This design was run with modified .lib files in place of the original ASAP7 PDK's. Gate delays, capacitances and power were changed (see the excerpt below), so these are not the results of the original ASAP7. The PDK's .lef, .gds and wire RC files are unchanged.

<file path="src/rtl/axicb_pkg.sv">
// Shared types and constants for the AXI crossbar write-channel logic.
// Holds the W-channel scheduler state encoding and the burst length limit.
package axicb_pkg;

    typedef enum logic [1:0] {
        IDLE  = 2'd0,
        WAIT  = 2'd1,
        BURST = 2'd2
    } wch_state_t;

    localparam int MAX_BEATS = 256;

endpackage

</file>
<file path="src/rtl/axicb_scfifo.sv">
// Single-clock FIFO with wrap-bit pointers and an occupancy count.
// PASS_THRU presents the input on the output while the FIFO is empty.
module axicb_scfifo #(
    parameter int PASS_THRU  = 0,
    parameter int DATA_WIDTH = 8,
    parameter int ADDR_WIDTH = 3
) (
    input  logic                  aclk,
    input  logic                  aresetn,
    input  logic                  srst,
    input  logic                  push,
    input  logic [DATA_WIDTH-1:0] data_in,
    input  logic                  pop,
    output logic [DATA_WIDTH-1:0] data_out,
    output logic                  full,
    output logic                  empty,
    output logic [ADDR_WIDTH:0]   count
);

    localparam int DEPTH = 2 ** ADDR_WIDTH;

    logic [DATA_WIDTH-1:0] mem [DEPTH];
    logic [ADDR_WIDTH:0]   wr_ptr;
    logic [ADDR_WIDTH:0]   rd_ptr;

    assign full  = (wr_ptr[ADDR_WIDTH] != rd_ptr[ADDR_WIDTH]) &&
                   (wr_ptr[ADDR_WIDTH-1:0] == rd_ptr[ADDR_WIDTH-1:0]);
    assign empty = (wr_ptr == rd_ptr);
    assign count = wr_ptr - rd_ptr;

    always_ff @(posedge aclk) begin
        if (!aresetn || srst) begin
            wr_ptr <= '0;
            rd_ptr <= '0;
        end else begin
            if (push && !full)
                wr_ptr <= wr_ptr + 1'b1;
            if (pop && !empty)
                rd_ptr <= rd_ptr + 1'b1;
        end
    end

    always_ff @(posedge aclk) begin
        if (push && !full)
            mem[wr_ptr[ADDR_WIDTH-1:0]] <= data_in;
    end

    assign data_out = (PASS_THRU != 0 && empty) ? data_in
                                                : mem[rd_ptr[ADDR_WIDTH-1:0]];

endmodule

</file>
<file path="src/rtl/axicb_wch_scheduler.sv">
// Orders W-channel ownership by AW grant order and retires bursts on
// wlast, on a 256-beat overrun, or on a stall timeout.
module axicb_wch_scheduler
    import axicb_pkg::*;
#(
    parameter int MST_NB         = 4,
    parameter int DEPTH          = 8,
    parameter int TIMEOUT_ENABLE = 1,
    parameter int TIMEOUT_CYCLES = 256
) (
    input  logic                     aclk,
    input  logic                     aresetn,
    input  logic [MST_NB-1:0]        aw_grant,
    input  logic                     aw_hs,
    output logic                     aw_allow,
    input  logic                     w_hs,
    input  logic                     w_last,
    output logic [MST_NB-1:0]        w_sel,
    output logic                     w_sel_valid,
    output logic [$clog2(DEPTH):0]   outstanding,
    output logic                     err_timeout,
    output logic                     err_len
);

    localparam int AW = $clog2(DEPTH);
    localparam int BW = $clog2(MAX_BEATS);
    localparam int TW = $clog2(TIMEOUT_CYCLES);

    wch_state_t        state;
    wch_state_t        state_n;
    logic [BW-1:0]     beat_cnt;
    logic [MST_NB-1:0] head;
    logic              full;
    logic              empty;
    logic              push;
    logic              pop;
    logic              active;
    logic              pop_last;
    logic              len_hit;
    logic              timeout;
    logic              remain;

    axicb_scfifo #(
        .PASS_THRU  (0),
        .DATA_WIDTH (MST_NB),
        .ADDR_WIDTH (AW)
    ) u_queue (
        .aclk     (aclk),
        .aresetn  (aresetn),
        .srst     (1'b0),
        .push     (push),
        .data_in  (aw_grant),
        .pop      (pop),
        .data_out (head),
        .full     (full),
        .empty    (empty),
        .count    (outstanding)
    );

    assign aw_allow    = ~full;
    assign push        = aw_hs & ~full;
    assign w_sel_valid = ~empty;
    assign w_sel       = empty ? '0 : head;

    // Reset gates all retire events so a mid-burst reset never pulses an error.
    assign active   = (state != IDLE) & aresetn;
    assign pop_last = active & w_hs & w_last;
    assign len_hit  = active & w_hs & ~w_last &
                      (beat_cnt == BW'(MAX_BEATS - 1));
    assign pop      = pop_last | len_hit | timeout;
    assign remain   = (outstanding > (AW+1)'(1)) | push;

    assign err_len     = len_hit;
    assign err_timeout = timeout;

    always_ff @(posedge aclk) begin
        if (!aresetn)
            state <= IDLE;
        else
            state <= state_n;
    end

    always_comb begin
        state_n = state;
        unique case (state)
            IDLE: begin
                if (push)
                    state_n = WAIT;
            end
            WAIT, BURST: begin
                if (pop)
                    state_n = remain ? WAIT : IDLE;
                else if (w_hs && !w_last)
                    state_n = BURST;
            end
            default: state_n = IDLE;
        endcase
    end

    always_ff @(posedge aclk) begin
        if (!aresetn || pop)
            beat_cnt <= '0;
        else if (active && w_hs && !w_last)
            beat_cnt <= beat_cnt + 1'b1;
    end

    if (TIMEOUT_ENABLE != 0) begin : g_timer
        logic [TW-1:0] timer;

        always_ff @(posedge aclk) begin
            if (!aresetn || !active || w_hs || pop || state_n != state)
                timer <= '0;
            else
                timer <= timer + 1'b1;
        end

        assign timeout = active & ~w_hs &
                         (timer == TW'(TIMEOUT_CYCLES - 1));
    end else begin : g_no_timer
        assign timeout = 1'b0;
    end

endmodule
</file>
<file path="config.mk">
export PLATFORM = asap7
export DESIGN_NAME = axicb_wch_scheduler
export DESIGN_NICKNAME = d
export VERILOG_FILES = /design/src/rtl/axicb_pkg.sv /design/src/rtl/axicb_scfifo.sv /design/src/rtl/axicb_wch_scheduler.sv
export SDC_FILE = /design/constraint.sdc
export NUM_CORES = 1
export LEC_CHECK = 0
export BC_NLDM_LIB_FILES = /design/modified/asap7sc7p5t_AO_RVT_FF_nldm_211120.lib /design/modified/asap7sc7p5t_INVBUF_RVT_FF_nldm_220122.lib /design/modified/asap7sc7p5t_OA_RVT_FF_nldm_211120.lib /design/modified/asap7sc7p5t_SIMPLE_RVT_FF_nldm_211120.lib /design/modified/asap7sc7p5t_SEQ_RVT_FF_nldm_220123.lib
export BUFFER_PORTS_ARGS = -buffer_cell BUFx2_ASAP7_75t_R
export CORE_ASPECT_RATIO = 0.5
export CORE_MARGIN = 0.75
export CORE_UTILIZATION = 35
export CORNER = BC
export CTS_CLUSTER_DIAMETER = 5
export DETAILED_ROUTE_END_ITERATION = 10
export HOLD_SLACK_MARGIN = 12.0
export PLACE_DENSITY = 0.56
export SETUP_SLACK_MARGIN = 2.0
export SYNTH_ARGS = -nofsm -noshare
export SYNTH_HDL_FRONTEND = slang
export SYNTH_SLANG_ARGS = --single-unit
</file>
<file path="constraint.sdc">
# times in ps, capacitances in fF
create_clock -name aclk -period 533 [get_ports aclk]
set_input_delay 0 -clock aclk [delete_from_list [all_inputs] [get_ports aclk]]
set_output_delay 0 -clock aclk [all_outputs]
set_load 2 [all_outputs]
</file>
<file path="asap7_excerpts/config.mk">
# Excerpt of asap7/config.mk
# The design's config.mk overrides what is set with ?=.
export DONT_USE_CELLS          = *x1p*_ASAP7* *xp*_ASAP7*
export DONT_USE_CELLS          += SDF* ICG*
export MIN_ROUTING_LAYER       ?= M2
export MIN_CLK_ROUTING_LAYER   ?= M4
export MAX_ROUTING_LAYER       ?= M7
</file>
<file path="asap7_excerpts/tech.lef">
# Excerpt of asap7/lef/asap7_tech_1x_201209.lef
LAYER M1
  TYPE ROUTING ;
  DIRECTION VERTICAL ;
  PITCH 0.036 ;
  WIDTH 0.018 ;
END M1
LAYER M2
  TYPE ROUTING ;
  DIRECTION HORIZONTAL ;
  WIDTH 0.018 ;
  PITCH 0.045 0.036 ;
END M2
LAYER M3
  TYPE ROUTING ;
  DIRECTION VERTICAL ;
  PITCH 0.036 ;
  WIDTH 0.018 ;
END M3
LAYER M4
  TYPE ROUTING ;
  DIRECTION HORIZONTAL ;
  PITCH 0.048 ;
  WIDTH 0.024 ;
END M4
LAYER M5
  TYPE ROUTING ;
  DIRECTION VERTICAL ;
  PITCH 0.048 ;
  WIDTH 0.024 ;
END M5
LAYER M6
  TYPE ROUTING ;
  DIRECTION HORIZONTAL ;
  PITCH 0.064 ;
  WIDTH 0.032 ;
END M6
LAYER M7
  TYPE ROUTING ;
  DIRECTION VERTICAL ;
  PITCH 0.064 ;
  WIDTH 0.032 ;
  TYPE ROUTING ;
  DIRECTION VERTICAL ;
END M7
# Excerpt of asap7/lef/asap7sc7p5t_28_R_1x_220121a.lef
SITE asap7sc7p5t
  CLASS CORE ;
  SIZE 0.054 BY 0.270 ;
END asap7sc7p5t
</file>
<file path="asap7_excerpts/setRC.tcl">
# Excerpt of asap7/setRC.tcl
# Resistance in kohm and capacitance in fF, per um of wire. Final timing uses extracted values instead.
set_layer_rc -layer M2 -resistance 4.62311E-02 -capacitance 1.84542E-01
set_layer_rc -layer M3 -resistance 3.63251E-02 -capacitance 1.53955E-01
set_layer_rc -layer M4 -resistance 2.03083E-02 -capacitance 1.89434E-01
set_layer_rc -layer M5 -resistance 1.93005E-02 -capacitance 1.71593E-01
set_layer_rc -layer M6 -resistance 1.18619E-02 -capacitance 1.76146E-01
set_layer_rc -layer M7 -resistance 1.25311E-02 -capacitance 1.47030E-01
set_wire_rc -signal -resistance 3.23151E-02 -capacitance 1.73323E-01
set_wire_rc -clock -resistance 5.13971E-02 -capacitance 1.44549E-01
</file>
<file path="asap7_excerpts/modified/cells.lib">
/* modified .lib: these are not the original PDK's values */
/* An excerpt, not the whole library; the values are the modified ones that the flow read. It holds,
   for a selection of cell families, the type with the most total area after synthesis of the first
   run. It also covers part of the worst setup path after layout of the first run. Some of that
   path's arcs have their delay table, with only the index points near the path's slews and loads.
   Of an arc's conditions, only those that set its delay on the path are kept. The other tables are
   samples, cut to their first index points. All files have the units and conditions of the first.
   Everything else is left out. */
/* /design/modified/asap7sc7p5t_AO_RVT_FF_nldm_211120.lib (modified) */
library (asap7sc7p5t_AO_RVT_FF_nldm_211120) {
  delay_model : table_lookup;
  capacitive_load_unit (1,ff);
  leakage_power_unit : "1pW";
  time_unit : "1ps";
  voltage_unit : "1V";
  input_threshold_pct_fall : 50;
  input_threshold_pct_rise : 50;
  nom_voltage : 0.77;
  output_threshold_pct_fall : 50;
  output_threshold_pct_rise : 50;
  slew_lower_threshold_pct_fall : 10;
  slew_lower_threshold_pct_rise : 10;
  slew_upper_threshold_pct_fall : 90;
  slew_upper_threshold_pct_rise : 90;
  lu_table_template (delay_template_7x7_x1) {
    variable_1 : input_net_transition;
    variable_2 : total_output_net_capacitance;
  }
  cell (AO21x1_ASAP7_75t_R) {
    area : 0.08748;
    leakage_power () {
      value : 37.7269;
    }
    pin (Y) {
      direction : output;
      function : "(A1 * A2) + (B)";
      timing () {
        related_pin : "A1";
        timing_sense : positive_unate;
        timing_type : combinational;
        cell_rise (delay_template_7x7_x1) {
          index_1 ("5, 10");
          index_2 ("0.72, 1.44");
          values ( \
            "15.0127, 17.7822", \
            "16.0817, 18.8557" \
          );
        }
      }
    }
    pin (A1) {
      direction : input;
      capacitance : 0.682009;
    }
    pin (A2) {
      direction : input;
      capacitance : 0.69759;
    }
    pin (B) {
      direction : input;
      capacitance : 0.697909;
    }
  }
}
/* /design/modified/asap7sc7p5t_INVBUF_RVT_FF_nldm_220122.lib (modified) */
library (asap7sc7p5t_INVBUF_RVT_FF_nldm_211120) {
  lu_table_template (delay_template_7x7_x1) {
    variable_1 : input_net_transition;
    variable_2 : total_output_net_capacitance;
  }
  cell (BUFx2_ASAP7_75t_R) {
    area : 0.0729;
    leakage_power () {
      value : 46.0987;
    }
    pin (Y) {
      direction : output;
      function : "A";
    }
    pin (A) {
      direction : input;
      capacitance : 0.669369;
    }
  }
  cell (BUFx3_ASAP7_75t_R) {
    area : 0.08748;
    pin (Y) {
      direction : output;
      function : "A";
      timing () {
        related_pin : "A";
        timing_sense : positive_unate;
        timing_type : combinational;
        cell_fall (delay_template_7x7_x1) {
          index_1 ("20, 40, 80, 160");
          index_2 ("5.76, 11.52");
          values ( \
            "34.1256, 41.8735", \
            "41.906, 49.8065", \
            "52.8, 60.8857", \
            "67.8562, 76.3858" \
          );
        }
      }
    }
    pin (A) {
      direction : input;
      capacitance : 0.804475;
    }
  }
  cell (INVx1_ASAP7_75t_R) {
    area : 0.04374;
    leakage_power () {
      value : 15.9819;
    }
    pin (Y) {
      direction : output;
      function : "!A";
      timing () {
        related_pin : "A";
        timing_sense : negative_unate;
        timing_type : combinational;
        cell_rise (delay_template_7x7_x1) {
          index_1 ("20, 40");
          index_2 ("5.76, 11.52");
          values ( \
            "46.4087, 75.8749", \
            "59.9929, 89.9262" \
          );
        }
      }
    }
    pin (A) {
      direction : input;
      capacitance : 0.629019;
    }
  }
}
/* /design/modified/asap7sc7p5t_OA_RVT_FF_nldm_211120.lib (modified) */
library (asap7sc7p5t_OA_RVT_FF_nldm_211120) {
  lu_table_template (delay_template_7x7_x1) {
    variable_1 : input_net_transition;
    variable_2 : total_output_net_capacitance;
  }
  power_lut_template (power_template_7x7_x1) {
    variable_1 : input_transition_time;
    variable_2 : total_output_net_capacitance;
  }
  cell (OA21x2_ASAP7_75t_R) {
    area : 0.10206;
    leakage_power () {
      value : 59.1965;
    }
    pin (Y) {
      direction : output;
      function : "(A1 * B) + (A2 * B)";
      timing () {
        related_pin : "A1";
        timing_sense : positive_unate;
        timing_type : combinational;
        cell_rise (delay_template_7x7_x1) {
          index_1 ("5, 10");
          index_2 ("1.44, 2.88");
          values ( \
            "21.6187, 25.1166", \
            "23.6388, 27.1375" \
          );
        }
      }
      internal_power () {
        related_pin : "B";
        when : "(!A1 * A2)";
        rise_power (power_template_7x7_x1) {
          index_1 ("5, 10");
          index_2 ("1.44, 2.88");
          values ( \
            "0.170247, 0.178126", \
            "0.165621, 0.172977" \
          );
        }
      }
    }
    pin (A1) {
      direction : input;
      capacitance : 0.630724;
    }
    pin (A2) {
      direction : input;
      capacitance : 0.66146;
    }
    pin (B) {
      direction : input;
      capacitance : 0.649047;
    }
  }
}
/* /design/modified/asap7sc7p5t_SIMPLE_RVT_FF_nldm_211120.lib (modified) */
library (asap7sc7p5t_SIMPLE_RVT_FF_nldm_250407) {
  lu_table_template (delay_template_7x7) {
    variable_1 : input_net_transition;
    variable_2 : total_output_net_capacitance;
  }
  power_lut_template (power_template_7x7) {
    variable_1 : input_transition_time;
    variable_2 : total_output_net_capacitance;
  }
  cell (AND3x1_ASAP7_75t_R) {
    area : 0.08748;
    cell_leakage_power : 26.4377;
    leakage_power () {
      value : 26.4377;
    }
    pin (Y) {
      direction : output;
      function : "(A * B * C)";
      timing () {
        related_pin : "A";
        timing_sense : positive_unate;
        timing_type : combinational;
        cell_rise (delay_template_7x7) {
          index_1 ("5, 10");
          index_2 ("0.72, 1.44, 2.88");
          values ( \
            "17.9585, 20.8772, 25.8611", \
            "19.3902, 22.2927, 27.2689" \
          );
        }
      }
    }
    pin (A) {
      direction : input;
      capacitance : 0.888518;
    }
    pin (B) {
      direction : input;
      capacitance : 0.832928;
    }
    pin (C) {
      direction : input;
      capacitance : 0.877767;
    }
  }
  cell (FAx1_ASAP7_75t_R) {
    area : 0.20412;
    cell_leakage_power : 62.5349;
    leakage_power () {
      value : 62.5349;
    }
    pin (CON) {
      direction : output;
      function : "(!A * !B) + (!A * !CI) + (!B * !CI)";
    }
    pin (SN) {
      direction : output;
      function : "(A * B * !CI) + (A * !B * CI) + (!A * B * CI) + (!A * !B * !CI)";
      timing () {
        related_pin : "CON";
        timing_sense : negative_unate;
        timing_type : combinational_rise;
        when : "(!A * !B * CI)";
        cell_rise (delay_template_7x7) {
          index_1 ("40, 80");
          index_2 ("0.72, 1.44");
          values ( \
            "31.8044, 40.2128", \
            "41.7001, 52.7832" \
          );
        }
      }
    }
    pin (A) {
      direction : input;
      capacitance : 2.24761;
    }
    pin (B) {
      direction : input;
      capacitance : 2.46618;
    }
    pin (CI) {
      direction : input;
      capacitance : 1.81642;
    }
  }
  cell (NAND2x1_ASAP7_75t_R) {
    area : 0.08748;
    cell_leakage_power : 36.5114;
    leakage_power () {
      value : 36.5114;
    }
    pin (Y) {
      direction : output;
      function : "(!A) + (!B)";
      timing () {
        related_pin : "A";
        timing_sense : negative_unate;
        timing_type : combinational;
        cell_rise (delay_template_7x7) {
          index_1 ("5, 10, 20");
          index_2 ("0.72, 1.44, 2.88");
          values ( \
            "10.8569, 13.6601, 19.109", \
            "13.1516, 15.9715, 21.4575", \
            "17.212, 20.5673, 26.2696" \
          );
        }
      }
      internal_power () {
        related_pin : "B";
        rise_power (power_template_7x7) {
          index_1 ("5, 10");
          index_2 ("0.72, 1.44");
          values ( \
            "0.163165, 0.178392", \
            "0.148816, 0.162027" \
          );
        }
      }
    }
    pin (A) {
      direction : input;
      capacitance : 1.45662;
    }
    pin (B) {
      direction : input;
      capacitance : 1.45874;
    }
  }
  cell (OR2x2_ASAP7_75t_R) {
    area : 0.08748;
    pin (Y) {
      direction : output;
      function : "(A) + (B)";
      timing () {
        related_pin : "A";
        timing_sense : positive_unate;
        timing_type : combinational;
        cell_rise (delay_template_7x7) {
          index_1 ("80, 160, 320");
          index_2 ("1.44, 2.88");
          values ( \
            "46.5551, 50.6425", \
            "58.5797, 63.0246", \
            "74.2312, 79.2869" \
          );
        }
      }
    }
    pin (A) {
      direction : input;
      capacitance : 0.729131;
    }
    pin (B) {
      direction : input;
      capacitance : 0.726493;
    }
  }
  cell (OR3x1_ASAP7_75t_R) {
    area : 0.08748;
    cell_leakage_power : 52.4208;
    leakage_power () {
      value : 52.4208;
    }
    pin (Y) {
      direction : output;
      function : "(A) + (B) + (C)";
    }
    pin (A) {
      direction : input;
      capacitance : 0.830193;
    }
    pin (B) {
      direction : input;
      capacitance : 0.778747;
    }
    pin (C) {
      direction : input;
      capacitance : 0.82076;
    }
  }
  cell (XOR2x2_ASAP7_75t_R) {
    area : 0.16038;
    cell_leakage_power : 99.3636;
    leakage_power () {
      value : 99.3636;
    }
    pin (Y) {
      direction : output;
      function : "(A * !B) + (!A * B)";
      timing () {
        related_pin : "A";
        timing_sense : non_unate;
        timing_type : combinational;
        cell_rise (delay_template_7x7) {
          index_1 ("5, 10, 20");
          index_2 ("1.44, 2.88, 5.76");
          values ( \
            "46.2377, 51.4125, 60.2215", \
            "49.1747, 54.3578, 63.1651", \
            "54.2828, 59.4702, 68.283" \
          );
        }
      }
    }
    pin (A) {
      direction : input;
      capacitance : 0.985868;
    }
    pin (B) {
      direction : input;
      capacitance : 1.07092;
    }
  }
}
/* /design/modified/asap7sc7p5t_SEQ_RVT_FF_nldm_220123.lib (modified) */
library (asap7sc7p5t_SEQ_RVT_FF_nldm_220123) {
  lu_table_template (delay_template_7x7) {
    variable_1 : input_net_transition;
    variable_2 : total_output_net_capacitance;
  }
  power_lut_template (passive_power_template_7x1) {
    variable_1 : input_transition_time;
  }
  cell (DFFHQNx1_ASAP7_75t_R) {
    area : 0.2916;
    leakage_power () {
      value : 75.349;
    }
    pin (QN) {
      direction : output;
      function : "IQN";
      timing () {
        related_pin : "CLK";
        timing_sense : non_unate;
        timing_type : rising_edge;
        cell_fall (delay_template_7x7) {
          index_1 ("10, 20, 40");
          index_2 ("1.44, 2.88");
          values ( \
            "76.5001, 88.3447", \
            "82.0679, 93.9", \
            "90.1063, 101.936" \
          );
        }
      }
    }
    pin (CLK) {
      direction : input;
      capacitance : 0.720374;
      internal_power () {
        when : "(!D * !QN)";
        fall_power (passive_power_template_7x1) {
          index_1 ("5, 10");
          values ( \
            "0.416065, 0.412706" \
          );
        }
      }
    }
    pin (D) {
      direction : input;
      capacitance : 0.857463;
    }
    ff (IQN,IQNN) {
      clocked_on : "CLK";
      next_state : "!D";
    }
  }
}
</file>
The following results are with the modified .lib, not the original.
# Cells and area after synthesis of the first run, for the excerpt's cell types
synth_cells_by_type:
  columns: ["lib_cell", "n", "area_um2"]
  rows:
  - ["DFFHQNx1", 61, 17.788]
  - ["NAND2x1", 63, 5.511]
  - ["OA21x2", 36, 3.674]
  - ["AND3x1", 25, 2.187]
  - ["OR3x1", 16, 1.400]
  - ["XOR2x2", 8, 1.283]
  - ["INVx1", 28, 1.225]
  - ["BUFx2", 15, 1.094]
  - ["OR2x2", 9, 0.787]
  - ["AO21x1", 3, 0.262]
  - ["FAx1", 1, 0.204]
  - ["types not in the excerpt (15)", 68, 8.106]
  - ["total", 333, 43.521]

# Slew, load and delay along the final worst setup path of the first run
# Loads are pin plus wire capacitance. Wire resistance can move a delay away from a plain table lookup.
layout_path_start:
  path_kind: "flip-flop to output port"
  launch_clk_at_ps: 81.6
layout_arcs:
  columns: ["lib_cell", "pins", "edges", "input_wire_delay_ps", "input_transition_ps", "load_fF", "arc_delay_ps"]
  rows:
  - ["DFFHQNx1", "CLK -> QN", "rise -> fall", 0.0, 31.4, 2.52, 95.4]
  - ["BUFx3", "A -> Y", "fall -> fall", 0.1, 47.6, 7.92, 46.2]
  - ["INVx1", "A -> Y", "fall -> rise", 1.7, 30.2, 7.62, 62.7]
  - ["OR2x2", "A -> Y", "rise -> rise", 0.5, 100.2, 1.95, 51.0]
  - ["FAx1", "CI -> CON", "rise -> fall", 0.1, 18.9, 1.15, 32.3]
  - ["FAx1", "CON -> SN", "fall -> rise", 0.0, 67.0, 0.67, 37.8]
  - ["INVx1", "A -> Y", "rise -> fall", 0.0, 58.9, 1.69, 30.9]
  - ["BUFx2", "A -> Y", "fall -> fall", 0.1, 40.4, 2.14, 38.8]
layout_capture:
  arrival_ps: 479.4
  t_required_ps: 533.0
  path_slack_ps: 53.6

The following results are with the modified .lib, not the original.
==> results of run 1 <==
-- cells by family after synthesis --
kind of cell	synth area share
and+or+nand+nor	0.302
AOI/OAI and AO/OA	0.160
DFF	0.409
buffers and inverters	0.0690
xor gates and xnor gates	0.0559
adders and majority gates	0.00469
-- final timing paths --
path	slack (ps)	depth (start not counted)	to	start
worst max-delay path	54	6	outstanding[1]	u_queue.wr_ptr[0]
worst min-delay path	15	7	state[0]	aw_hs
worst max register to register	59	6	u_queue.wr_ptr[3]	u_queue.wr_ptr[3]
worst min register to register	86	2	beat_cnt[7]	beat_cnt[7]
-- placed cells by master, fill, tap and decap left out --
master and instances:
NAND2x1 63, DFFHQNx1 60, BUFx2 55, OA21x2 36
INVx1 28, AND3x1 25, OA211x2 17, OR3x1 16
AND2x2 13, OR4x1 11, OR2x2 9, BUFx4 9
XOR2x2 8, BUFx3 6, XNOR2x2 5, OR5x1 4
OAI21x1 4, INVx5 3, AO21x1 3, OA31x2 2
AND4x1 2, INVx4 2, XNOR2x1 1, NAND2x2 1
NAND3x1 1, AO221x1 1, XOR2x1 1, FAx1 1
DFFHQNx2 1, CKINVDCx6p67 1, INVx6 1, BUFx6f 1
-- sequential cells by signal, summed over array words and instances (netlist names), named ones only --
register and cells:
beat_cnt 8, u_queue.wr_ptr 4, u_queue.rd_ptr 4, state 2, g_timer.timer 8, u_queue.mem 32
-- cell type report --
type | instances | area, um^2 | area share
Multi-Input combinational cell | 224 | 22.7 | 0.455
Timing Repair Buffer | 61 | 4.53 | 0.0908
Clock buffer | 10 | 1.06 | 0.0213
Inverter | 29 | 1.33 | 0.0266
Sequential cell | 61 | 17.8 | 0.356
Clock inverter | 6 | 0.846 | 0.0169
Tap cell | 56 | 1.63 | 0.0327
-- stage by stage --
stage / total power, mW / hold slack [ps] / std cells / utilization
CTS: 0.391 / 12.6 / 447 / 0.420
global route: 0.403 / 14.9 / 447 / 0.420
detailed placement: 0.238 / 39.8 / 396 / 0.383
finish: 0.388 / 15.5 / 447 / 0.420
floorplan: 0.224 / 2.58 / 333 / -
global placement: 0.237 / 39.8 / 396 / 0.383
-- worst min-delay path, cell delays in order --
cell     delay, ps
BUFx2           17
BUFx2           21
BUFx2           28
AND3x1          20
NAND2x1         13
NAND3x1         10
AND3x1          16
-- power groups by stage --
stage / clock (mW) / sequential (mW) / combinational, mW
after floorplan: 0 / 0.144 / 0.0799
after global placement: 0 / 0.146 / 0.0915
after detailed placement: 0 / 0.146 / 0.0922
after CTS: 0.148 / 0.142 / 0.100
after global routing: 0.154 / 0.143 / 0.106
final: 0.146 / 0.142 / 0.100
-- per-layer routing --
layer,global-route usage,wire (um)
M3,0.125,376
M2,0.137,336
M7,0,0
M6,0,0
M4,0.0216,43
M5,0.0214,18
==> metrics.md, run 1 <==
| Metric | Value |
|---|---|
| Count of mapped cells out of synthesis | 333 |
| Routability cong. | 0.568 |
| Dpl ws | 60.5 ps |
| Post-CTS setup buffers | 0 |
| Nets | 396 |
| Post-route ant nets | 0 |
| Register bit total from synthesis | 61 |
| Tcrit/Tclk final | 0.899 |
| Psw | 0.161 mW |
| PortBufs | 20 |
| Sequential power share | 0.366 |
| WP data arrival | 479 ps |
| Logic pwr share | 0.258 |
| Slew @ Worst Pin | approximately 260 ps |
| Crit path time final | 479 ps |
| Max stage delay on crit path | 95 ps |
| Wirelength per Cell | 1.73 um |
| Initial Util | 0.366 |
| Die Height | 9.39 um |
| Htree depth | 3 |
| Post-CTS sizing | 0 |
| Synth top area cells | DFFHQNx1 (41%), NAND2x1 (13%), OA21x2 (8.4%) |
| # setup viols final | 0 |
| Vias after detailed routing | 2,933 |
| Fill count | 605 |
| Final WL | between 700 and 800 um |
| CP max FO | 8 |
| Total number of yosys warnings | 1 |
| RSZ-0062 raised after global routing | no |
| All-layer global routing usage | 0.0627 |
| Setup TNS | 0 ps |
| CP Capture Type | primary output |
| Startpoint Class | flip-flop |
| Syn_nets | 343 |
| Max-cap violations | 0 |
| Pin count of the biggest net entering global routing | 33 |
| CTS Buf Count | 9 |
| Clock Pin Slew Worst Setup and Hold Paths | 32 ps |
| Int Pwr | 0.228 mW |
| CP max-delay cell | DFFHQNx1 |
| First-pass GRT wire length | 1.28 mm |
| Share of layout cells above drive strength 1 | 0.435 |
| Lkg Pwr | 17.1 nW |
| Slew HR | 0.202 |
| Dpl cell area | between 40 and 50 um^2 |
| Syn_area_per_cell | 0.131 um^2 |
| Pwr/cell area | 7780 nW/um^2 |
| N_diodes | 0 |
| Yosys cell types | 26 |
| CTS Buffer Depth | 2 |
| Post-synthesis sequential area ratio | 0.409 |
| Vias per cell | between 6 and 7 |
| Drt pass-1 iters | 2 |
| Final hold viol count | 0 |
| DR iter-0 viols | 52 |
| Top cell type's share of synthesized area | 0.409 |
| CTS Hold Buffers Added | 35 |
| CP required | 533 ps |
| Layout area overhead | 14.7% |
| CP dominant cell by count | INVx1 |
| Clk_skew | 6.08 ps |
| Cells along the critical path | BUFx3 -> INVx1 -> OR2x2 -> FAx1 -> INVx1 -> BUFx2 |
| Clock Sinks | a little over 60 |
| Top cells by count, synth | NAND2x1 (63), DFFHQNx1 (61), OA21x2 (36) |
| Dominant synthesized flop cell | DFFHQNx1 |
| Hold WC Path Type | primary input to flip-flop |
| Overflow after GRT | 0 |
| Final worst slack | about 54 ps |
| Finished Cell Area | between 40 and 50 um^2 |
| Fmax | 2090 MHz |
| Asr flop ratio synth | 0 |
| Chip width | 17.3 um |
| CP top delay family | buffers and inverters |
| Dpl hpwl | between 500 and 600 um |
| Switching part of the total | 0.413 |
| Crit Path Category | flip-flop to primary output |
| Slew Viols, Final | 0 |
| Io pins | 21 |
| Peak supply drop | ~2.0 mV |
| Area of the die | 162 um^2 |
| Later-pin clock latency in the skew report | ~83 ps |
| Most numerous cell in the Yosys netlist | NAND2x1 |
| Area leader, netlist | DFFHQNx1 |
| Status | completed |
| Clock tree from TritonCTS | built |
| Rows | 28 |
| WP buf/inv | 4 |
| Root buffer cell | BUFx4 |
| Vias in the first global route | 2,781 |
| Synthesized area | about 44 um^2 |
| Clock share of power | 0.376 |
| Number of remaining DRC errors | 0 |
| Core Area | 119 um^2 |
(Power assumes the default switching activity.)
==> run 2: changes to the inputs <==
==> constraint.sdc (replaced) <==
# times in ps, capacitances in fF
create_clock -name aclk -period 580 [get_ports aclk]
set_input_delay 87 -clock aclk [delete_from_list [all_inputs] [get_ports aclk]]
set_output_delay 87 -clock aclk [all_outputs]
set_load 2 [all_outputs]
The following results are with the modified .lib, not the original.
==> metrics.md, run 2 (same netlist as run 1, synthesis figures left out) <==
| Metric | Value |
|---|---|
| Worst r2r src | u_queue.rd_ptr[0] (was u_queue.wr_ptr[3]) |
| Hold_sp | aw_grant[3] (was aw_hs) |
| Slew Viols, Final | 0 (unchanged) |
| Psw | 0.139 mW (was 0.161 mW) |
| Htree depth | 3 (unchanged) |
| Max reg flops | 32 (unchanged) |
| Lkg Pwr | 16.2 nW (was 17.1 nW) |
| Peak supply drop | 1.37 mV (was 1.98 mV) |
| Vias after detailed routing | 2,808 (was 2,933) |
| Tot Pwr | 0.344 mW (was 0.388 mW) |
| Share of layout cells above drive strength 1 | 0.379 (was 0.435) |
| Root buffer cell | BUFx4 (unchanged) |
| Logic pwr share | 0.244 (was 0.258) |
| Dpl cell area | 45.4 um^2 (was 45.5 um^2) |
| Nets | 360 (was 396) |
| CP Capture Type | primary output (unchanged) |
| DR iter-0 viols | 76 (was 52) |
| Core Area | 119 um^2 (unchanged) |
| All-layer global routing usage | 0.0596 (was 0.0627) |
| Final hold viol count | 0 (unchanged) |
| Rows | 28 (unchanged) |
| Slew @ Worst Pin | 136 ps (was 256 ps) |
| CP required | 493 ps (was 533 ps) |
| WP data arrival | 455 ps (was 479 ps) |
| Crit Path Category | flip-flop to primary output (unchanged) |
| Status | completed (unchanged) |
| Pin count of the biggest net entering global routing | 19 (was 33) |
| Cells after DPL | 395 (was 396) |
| CTS Hold Buffers Added | 0 (was 35) |
| Tcrit/Tclk final | 0.935 |
| Commonest non-fill, non-tap cell in the layout | NAND2x1 (unchanged) |
| Fmax | 1840 MHz |
| Post-route ant nets | 0 (unchanged) |
| Slew HR | 0.575 (was 0.202) |
| N_diodes | 0 (unchanged) |
| CTS Buffer Depth | 2 (unchanged) |
| Routability cong. | 0.610 (was 0.568) |
| Clock Sinks | 61 (unchanged) |
| Number of remaining DRC errors | 0 (unchanged) |
| Post-CTS setup buffers | 0 (unchanged) |
| Vias in the first global route | 2,609 (was 2,781) |
| Overflow after GRT | 0 (unchanged) |
| Dpl ws | 63.1 ps (was 60.5 ps) |
| R2R setup slack | 64 ps (was 59 ps) |
| Hold_ws | 33.2 ps (was 15.5 ps) |
| Final WL | 742 um (was 774 um) |
| Chip width | 17.3 um (unchanged) |
| Hold Path Sink | u_queue.mem[4][3] (was state[0]) |
| Initial Util | 0.366 (unchanged) |
| Final Non-Filler Cells | 410 (was 447) |
| Switching part of the total | 0.403 (was 0.413) |
| Sequential power share | 0.380 (was 0.366) |
| First-pass GRT wire length | 1.21 mm (was 1.28 mm) |
| Drt pass-1 iters | 4 (was 2) |
| Crit path time final | 542 ps |
| Clock tree from TritonCTS | built (unchanged) |
| # setup viols final | 0 (unchanged) |
| Io pins | 21 (unchanged) |
| Final worst slack | 37.6 ps (was 53.6 ps) |
| Clock share of power | 0.376 (about the same) |
| Clk_skew | 4.76 ps (was 6.08 ps) |
| Most frequent cells in the layout | NAND2x1 (63), DFFHQNx1 (60), OA21x2 (36) (was NAND2x1 (63), DFFHQNx1 (60), BUFx2 (55)) |
| Layout area overhead | 8.14% (was 14.7%) |
| Die Height | 9.39 um (unchanged) |
| Pwr/cell area | 7310 nW/um^2 (was 7780 nW/um^2) |
| Later-pin clock latency in the skew report | 82 ps (was 83 ps) |
| Startpoint Class | flip-flop (unchanged) |
| Wirelength per Cell | 1.81 um (was 1.73 um) |
| Clock Pin Slew Worst Setup and Hold Paths | 32 ps (about the same) |
| Hold WC Path Type | primary input to flip-flop (unchanged) |
| Dpl hpwl | 548 um (was 551 um) |
| CP max FO | 8 (unchanged) |
| Setup TNS | 0 ps (unchanged) |
| Fin util | 0.396 (was 0.420) |
| Vias per cell | 6.85 (was 6.56) |
| RSZ-0062 raised after global routing | no (unchanged) |
| Int Pwr | 0.205 mW (was 0.228 mW) |
| R2r endpoint | u_queue.wr_ptr[3] (unchanged) |
| Cells on worst reg2reg path | 7 (was 6) |
| Finished Cell Area | 47.1 um^2 (was 49.9 um^2) |
| Area of the die | 162 um^2 (unchanged) |
| CTS Buf Count | 9 (unchanged) |
| PortBufs | 20 (unchanged) |
| Worst hold path cell count | 2 (was 7) |
| Max-cap violations | 0 (unchanged) |
-- run 2: changes by cell type in the layout (fill, tap and decap cells not counted), sizes merged --
cell     before  now
BUF          71   36
CKINVDC       1    0
INV          34   33
-- run 2: timing repair --
action	in CTS	in global routing
endpoints found under the hold margin	0	0
gates resized for setup	0	1
endpoints found under the setup margin	0	1
-- run 2: final cells by class --
type / count / area, um^2
fillers: 595 / 71.7
flip-flops and latches: 61 / 17.8
inverters: 29 / 1.34
clock inverters: 4 / 0.394
clock buffers: 11 / 1.21
repair buffers: 25 / 1.95
well taps: 56 / 1.63
multi-input cells: 224 / 22.7
-- run 2: power groups by stage --
stage	clock (mW)	combinational, mW	sequential, mW
global placement	0	0.0836	0.134
finish	0.129	0.0840	0.131
CTS	0.131	0.0844	0.131
detailed placement	0	0.0840	0.134
floorplan	0	0.0734	0.132
global route	0.136	0.0891	0.132
-- run 2: worst max-delay path: stages, from the launching register on --
cell and delay (ps):
DFFHQNx1 96, BUFx3 47, INVx2 42, OR2x2 43, FAx1 72, INVx1 32
BUFx2 39
-- run 2: layer usage --
metal | GRT usage | wire [um]
M5 | 0.0241 | 26
M3 | 0.110 | 338
M7 | 0 | 0
M2 | 0.135 | 335
M6 | 0 | 0
M4 | 0.0221 | 42
-- run 2: how the worst max path moves through the flow --
stage,start,end,depth (start not counted)
final,u_queue.wr_ptr[0],outstanding[1],6
after global routing,u_queue.wr_ptr[0],outstanding[1],6
after CTS,u_queue.wr_ptr[0],outstanding[1],6
after detailed placement,u_queue.rd_ptr[0],u_queue.wr_ptr[3],7
after global placement,u_queue.rd_ptr[0],u_queue.wr_ptr[3],7
after floorplan,u_queue.rd_ptr[1],u_queue.wr_ptr[3],9
==> run 3: changes to the inputs <==
SYNTH_HIERARCHICAL = 1   (was not set)
SYNTH_MINIMUM_KEEP_SIZE = 0   (was not set)
The following results are with the modified .lib, not the original.
==> metrics.md, run 3 <==
| Metric | Value |
|---|---|
| Compound-gate portion of the synthesized area | 0.192 (was 0.160) |
| Clock tree from TritonCTS | built (unchanged) |
| GR M4 Demand/Resource | 0.0235 (was 0.0221) |
| Hold_ws | 38.4 ps (was 33.2 ps) |
| Global route hottest layer | M2 (unchanged) |
| Dpl cell area | 48.7 um^2 (was 45.4 um^2) |
| Chip width | 17.8 um (was 17.3 um) |
| Total number of yosys warnings | 33 (was 1) |
| Syn_nets | 389 (was 343) |
| Lkg Pwr | 17.7 nW (was 16.2 nW) |
| Post-CTS setup buffers | 0 (unchanged) |
| Largest family of logic cells by synthesized area | simple AND/OR/NAND/NOR gates (unchanged) |
| Synth top area cells | DFFHQNx1 (38%), AND3x1 (7.7%), AO21x1 (7.3%) (was DFFHQNx1 (41%), NAND2x1 (13%), OA21x2 (8.4%)) |
| Pwr/cell area | 5500 nW/um^2 (was 7310 nW/um^2) |
| Wirelength per Cell | 1.82 um (was 1.81 um) |
| Top cells by count, synth | DFFHQNx1 (61), INVx1 (49), AND3x1 (41) (was NAND2x1 (63), DFFHQNx1 (61), OA21x2 (36)) |
| Slew HR | 0.544 (was 0.575) |
| Pin count of the biggest net entering global routing | 34 (was 19) |
| Overflow after GRT | 0 (unchanged) |
| Dpl hpwl | 608 um (was 548 um) |
| Htree depth | 3 (unchanged) |
| Vias after detailed routing | 3,073 (was 2,808) |
| Dominant synthesized flop cell | DFFHQNx1 (unchanged) |
| Post-synthesis xor/xnor area fraction | 0.0450 (was 0.0559) |
| Hold WC Path Type | primary input to flip-flop (unchanged) |
| Fin util | 0.382 (was 0.396) |
| Asr flop ratio synth | 0 (unchanged) |
| PortBufs | 20 (unchanged) |
| Top cell type's share of synthesized area | 0.381 (was 0.409) |
| Final hold viol count | 0 (unchanged) |
| CTS Buf Count | 9 (unchanged) |
| Post-route ant nets | 0 (unchanged) |
| Routability cong. | 0.529 (was 0.610) |
| DR iter-0 viols | 52 (was 76) |
| First-pass GRT wire length | 1.35 mm (was 1.21 mm) |
| Startpoint Class | flip-flop (unchanged) |
| Hold Path Sink | u_queue/mem[1][1] (was u_queue.mem[4][3]) |
| Register bit total from synthesis | 61 (unchanged) |
| Crit path from | state[0] (was u_queue.wr_ptr[0]) |
| RSZ-0062 raised after global routing | no (unchanged) |
| Max reg flops | 32 (unchanged) |
| Crit Path Category | flip-flop to primary output (unchanged) |
| Simple-Gate Fraction of Synth Area | 0.282 (was 0.302) |
| Adder-Cell Fraction of Synth Area | 0.00437 (was 0.00469) |
| Crit path time final | 561 ps (was 542 ps) |
| Final WL | 841 um (was 742 um) |
| Hold_sp | aw_grant[1] (was aw_grant[3]) |
| Vias in the first global route | 2,882 (was 2,609) |
| Slew @ Worst Pin | 146 ps (was 136 ps) |
| Commonest non-fill, non-tap cell in the layout | DFFHQNx1 (was NAND2x1) |
| Later-pin clock latency in the skew report | 81 ps (was 82 ps) |
| CP Capture Type | primary output (unchanged) |
| Most numerous cell in the Yosys netlist | DFFHQNx1 (was NAND2x1) |
| CP required | 493 ps (about the same) |
| Worst r2r src | u_queue/wr_ptr[3] (was u_queue.rd_ptr[0]) |
| Synthesized area | 46.7 um^2 (was 43.5 um^2) |
| Drt pass-1 iters | 4 (unchanged) |
| Area leader, netlist | DFFHQNx1 (unchanged) |
| Tcrit/Tclk final | 0.967 (was 0.935) |
| Nets | 408 (was 360) |
| Worst hold path cell count | 2 (unchanged) |
| Final worst slack | 19.4 ps (was 37.6 ps) |
| Die Height | 9.67 um (was 9.39 um) |
| Core Area | 132 um^2 (was 119 um^2) |
| CP max FO | 7 (was 8) |
| # setup viols final | 0 (unchanged) |
| Grt M2 use | 0.147 (was 0.135) |
| Rows | 30 (was 28) |
| Io pins | 21 (unchanged) |
| Layout area overhead | 8.12% (was 8.14%) |
| Peak supply drop | 1.59 mV (was 1.37 mV) |
| Clk_skew | 5.42 ps (was 4.76 ps) |
| Clock Sinks | 61 (unchanged) |
| Cells after DPL | 447 (was 395) |
| Area of the die | 172 um^2 (was 162 um^2) |
| Root buffer cell | BUFx4 (unchanged) |
| Finished Cell Area | 50.5 um^2 (was 47.1 um^2) |
| R2R setup slack | 63 ps (was 64 ps) |
| Syn_area_per_cell | 0.123 um^2 (was 0.131 um^2) |
| Clock Pin Slew Worst Setup and Hold Paths | 31 ps (was 32 ps) |
| N_diodes | 0 (unchanged) |
| Status | completed (unchanged) |
| Dpl ws | 56.0 ps (was 63.1 ps) |
| All-layer global routing usage | 0.0634 (was 0.0596) |
| Slew Viols, Final | 0 (unchanged) |
| Count of mapped cells out of synthesis | 379 (was 333) |
| Share of layout cells above drive strength 1 | 0.333 (was 0.379) |
| Cells on worst reg2reg path | 9 (was 7) |
| Post-synthesis sequential area ratio | 0.381 (was 0.409) |
| Number of remaining DRC errors | 0 (unchanged) |
| Most frequent cells in the layout | DFFHQNx1 (58), INVx1 (48), AND3x1 (41) (was NAND2x1 (63), DFFHQNx1 (60), OA21x2 (36)) |
| Vias per cell | 6.64 (was 6.85) |
| Yosys cell types | 40 (was 26) |
| Setup TNS | 0 ps (unchanged) |
| WP data arrival | 474 ps (was 455 ps) |
| CTS Buffer Depth | 2 (unchanged) |
| Final Non-Filler Cells | 463 (was 410) |
| Max-cap violations | 0 (unchanged) |
| R2r endpoint | u_queue/mem[3][2] (was u_queue.wr_ptr[3]) |
| Initial Util | 0.353 (was 0.366) |
| GR Util M3 | 0.122 (was 0.110) |
| Fmax | 1780 MHz (was 1840 MHz) |
| Tot Pwr | 0.277 mW (was 0.344 mW) |
## run 3: cell count changes in the layout (fill, tap and decap cells not counted), moves of 3 or more
cell / delta
AO21x1: +36
NOR2x1: +7
OR2x2: -7
NAND2x1: -34
OAI21x1: +3
AND3x1: +16
INVx1: +21
OA21x2: -13
OR4x1: -7
OR4x2: +4
OR3x1: +5
AND4x1: +5
BUFx3: +3
## run 3: worst max-delay path: stages, from the launching register on
cell and delay, ps:
DFFHQNx1 127, AND2x4 34, OR5x2 80, OR3x2 58, OR3x2 51, NOR2x1 12, BUFx2 28
## run 3: metal layers
layer	part of all wire	wire length [um]
M4	0.049	41
M6	0	0
M3	0.46	385
M2	0.47	398
M7	0	0
M5	0.019	16
## run 3: area by class of cell
class / instances / area (um^2)
flip-flops and latches: 61 / 17.8
clock inverters: 3 / 0.321
fillers: 716 / 81.6
tie cells: 1 / 0.0437
repair buffers: 27 / 2.07
multi-input cells: 244 / 24.5
clock buffers: 13 / 1.41
inverters: 54 / 2.58
well taps: 60 / 1.75
## run 3: power by group
part	switching, mW	internal, mW	total (mW)
clock	0.0773	0.0595	0.137
combinational	0.0207	0.0166	0.0373
sequential	0.00645	0.0968	0.103
## run 3: cell families after synthesis
group | count (synthesis)
xor+xnor | 13
simple gates | 142
buf+inv | 73
fa+ha+maj | 1
compound gates | 88
other cells | 1
flops | 61
## run 3: worst max-delay path by stage
stage               depth (start not counted)                end
floorplan                                  12  u_queue/mem[7][0]
global placement                            9  u_queue/mem[3][1]
detailed placement                          9  u_queue/mem[3][2]
CTS                                         6           w_sel[1]
global route                                6            err_len
finish                                      6            err_len
## run 3: what timing repair did
action,in CTS,in global routing
hold buffers,0,0
resized for setup,0,4
setup endpoints to repair,0,5
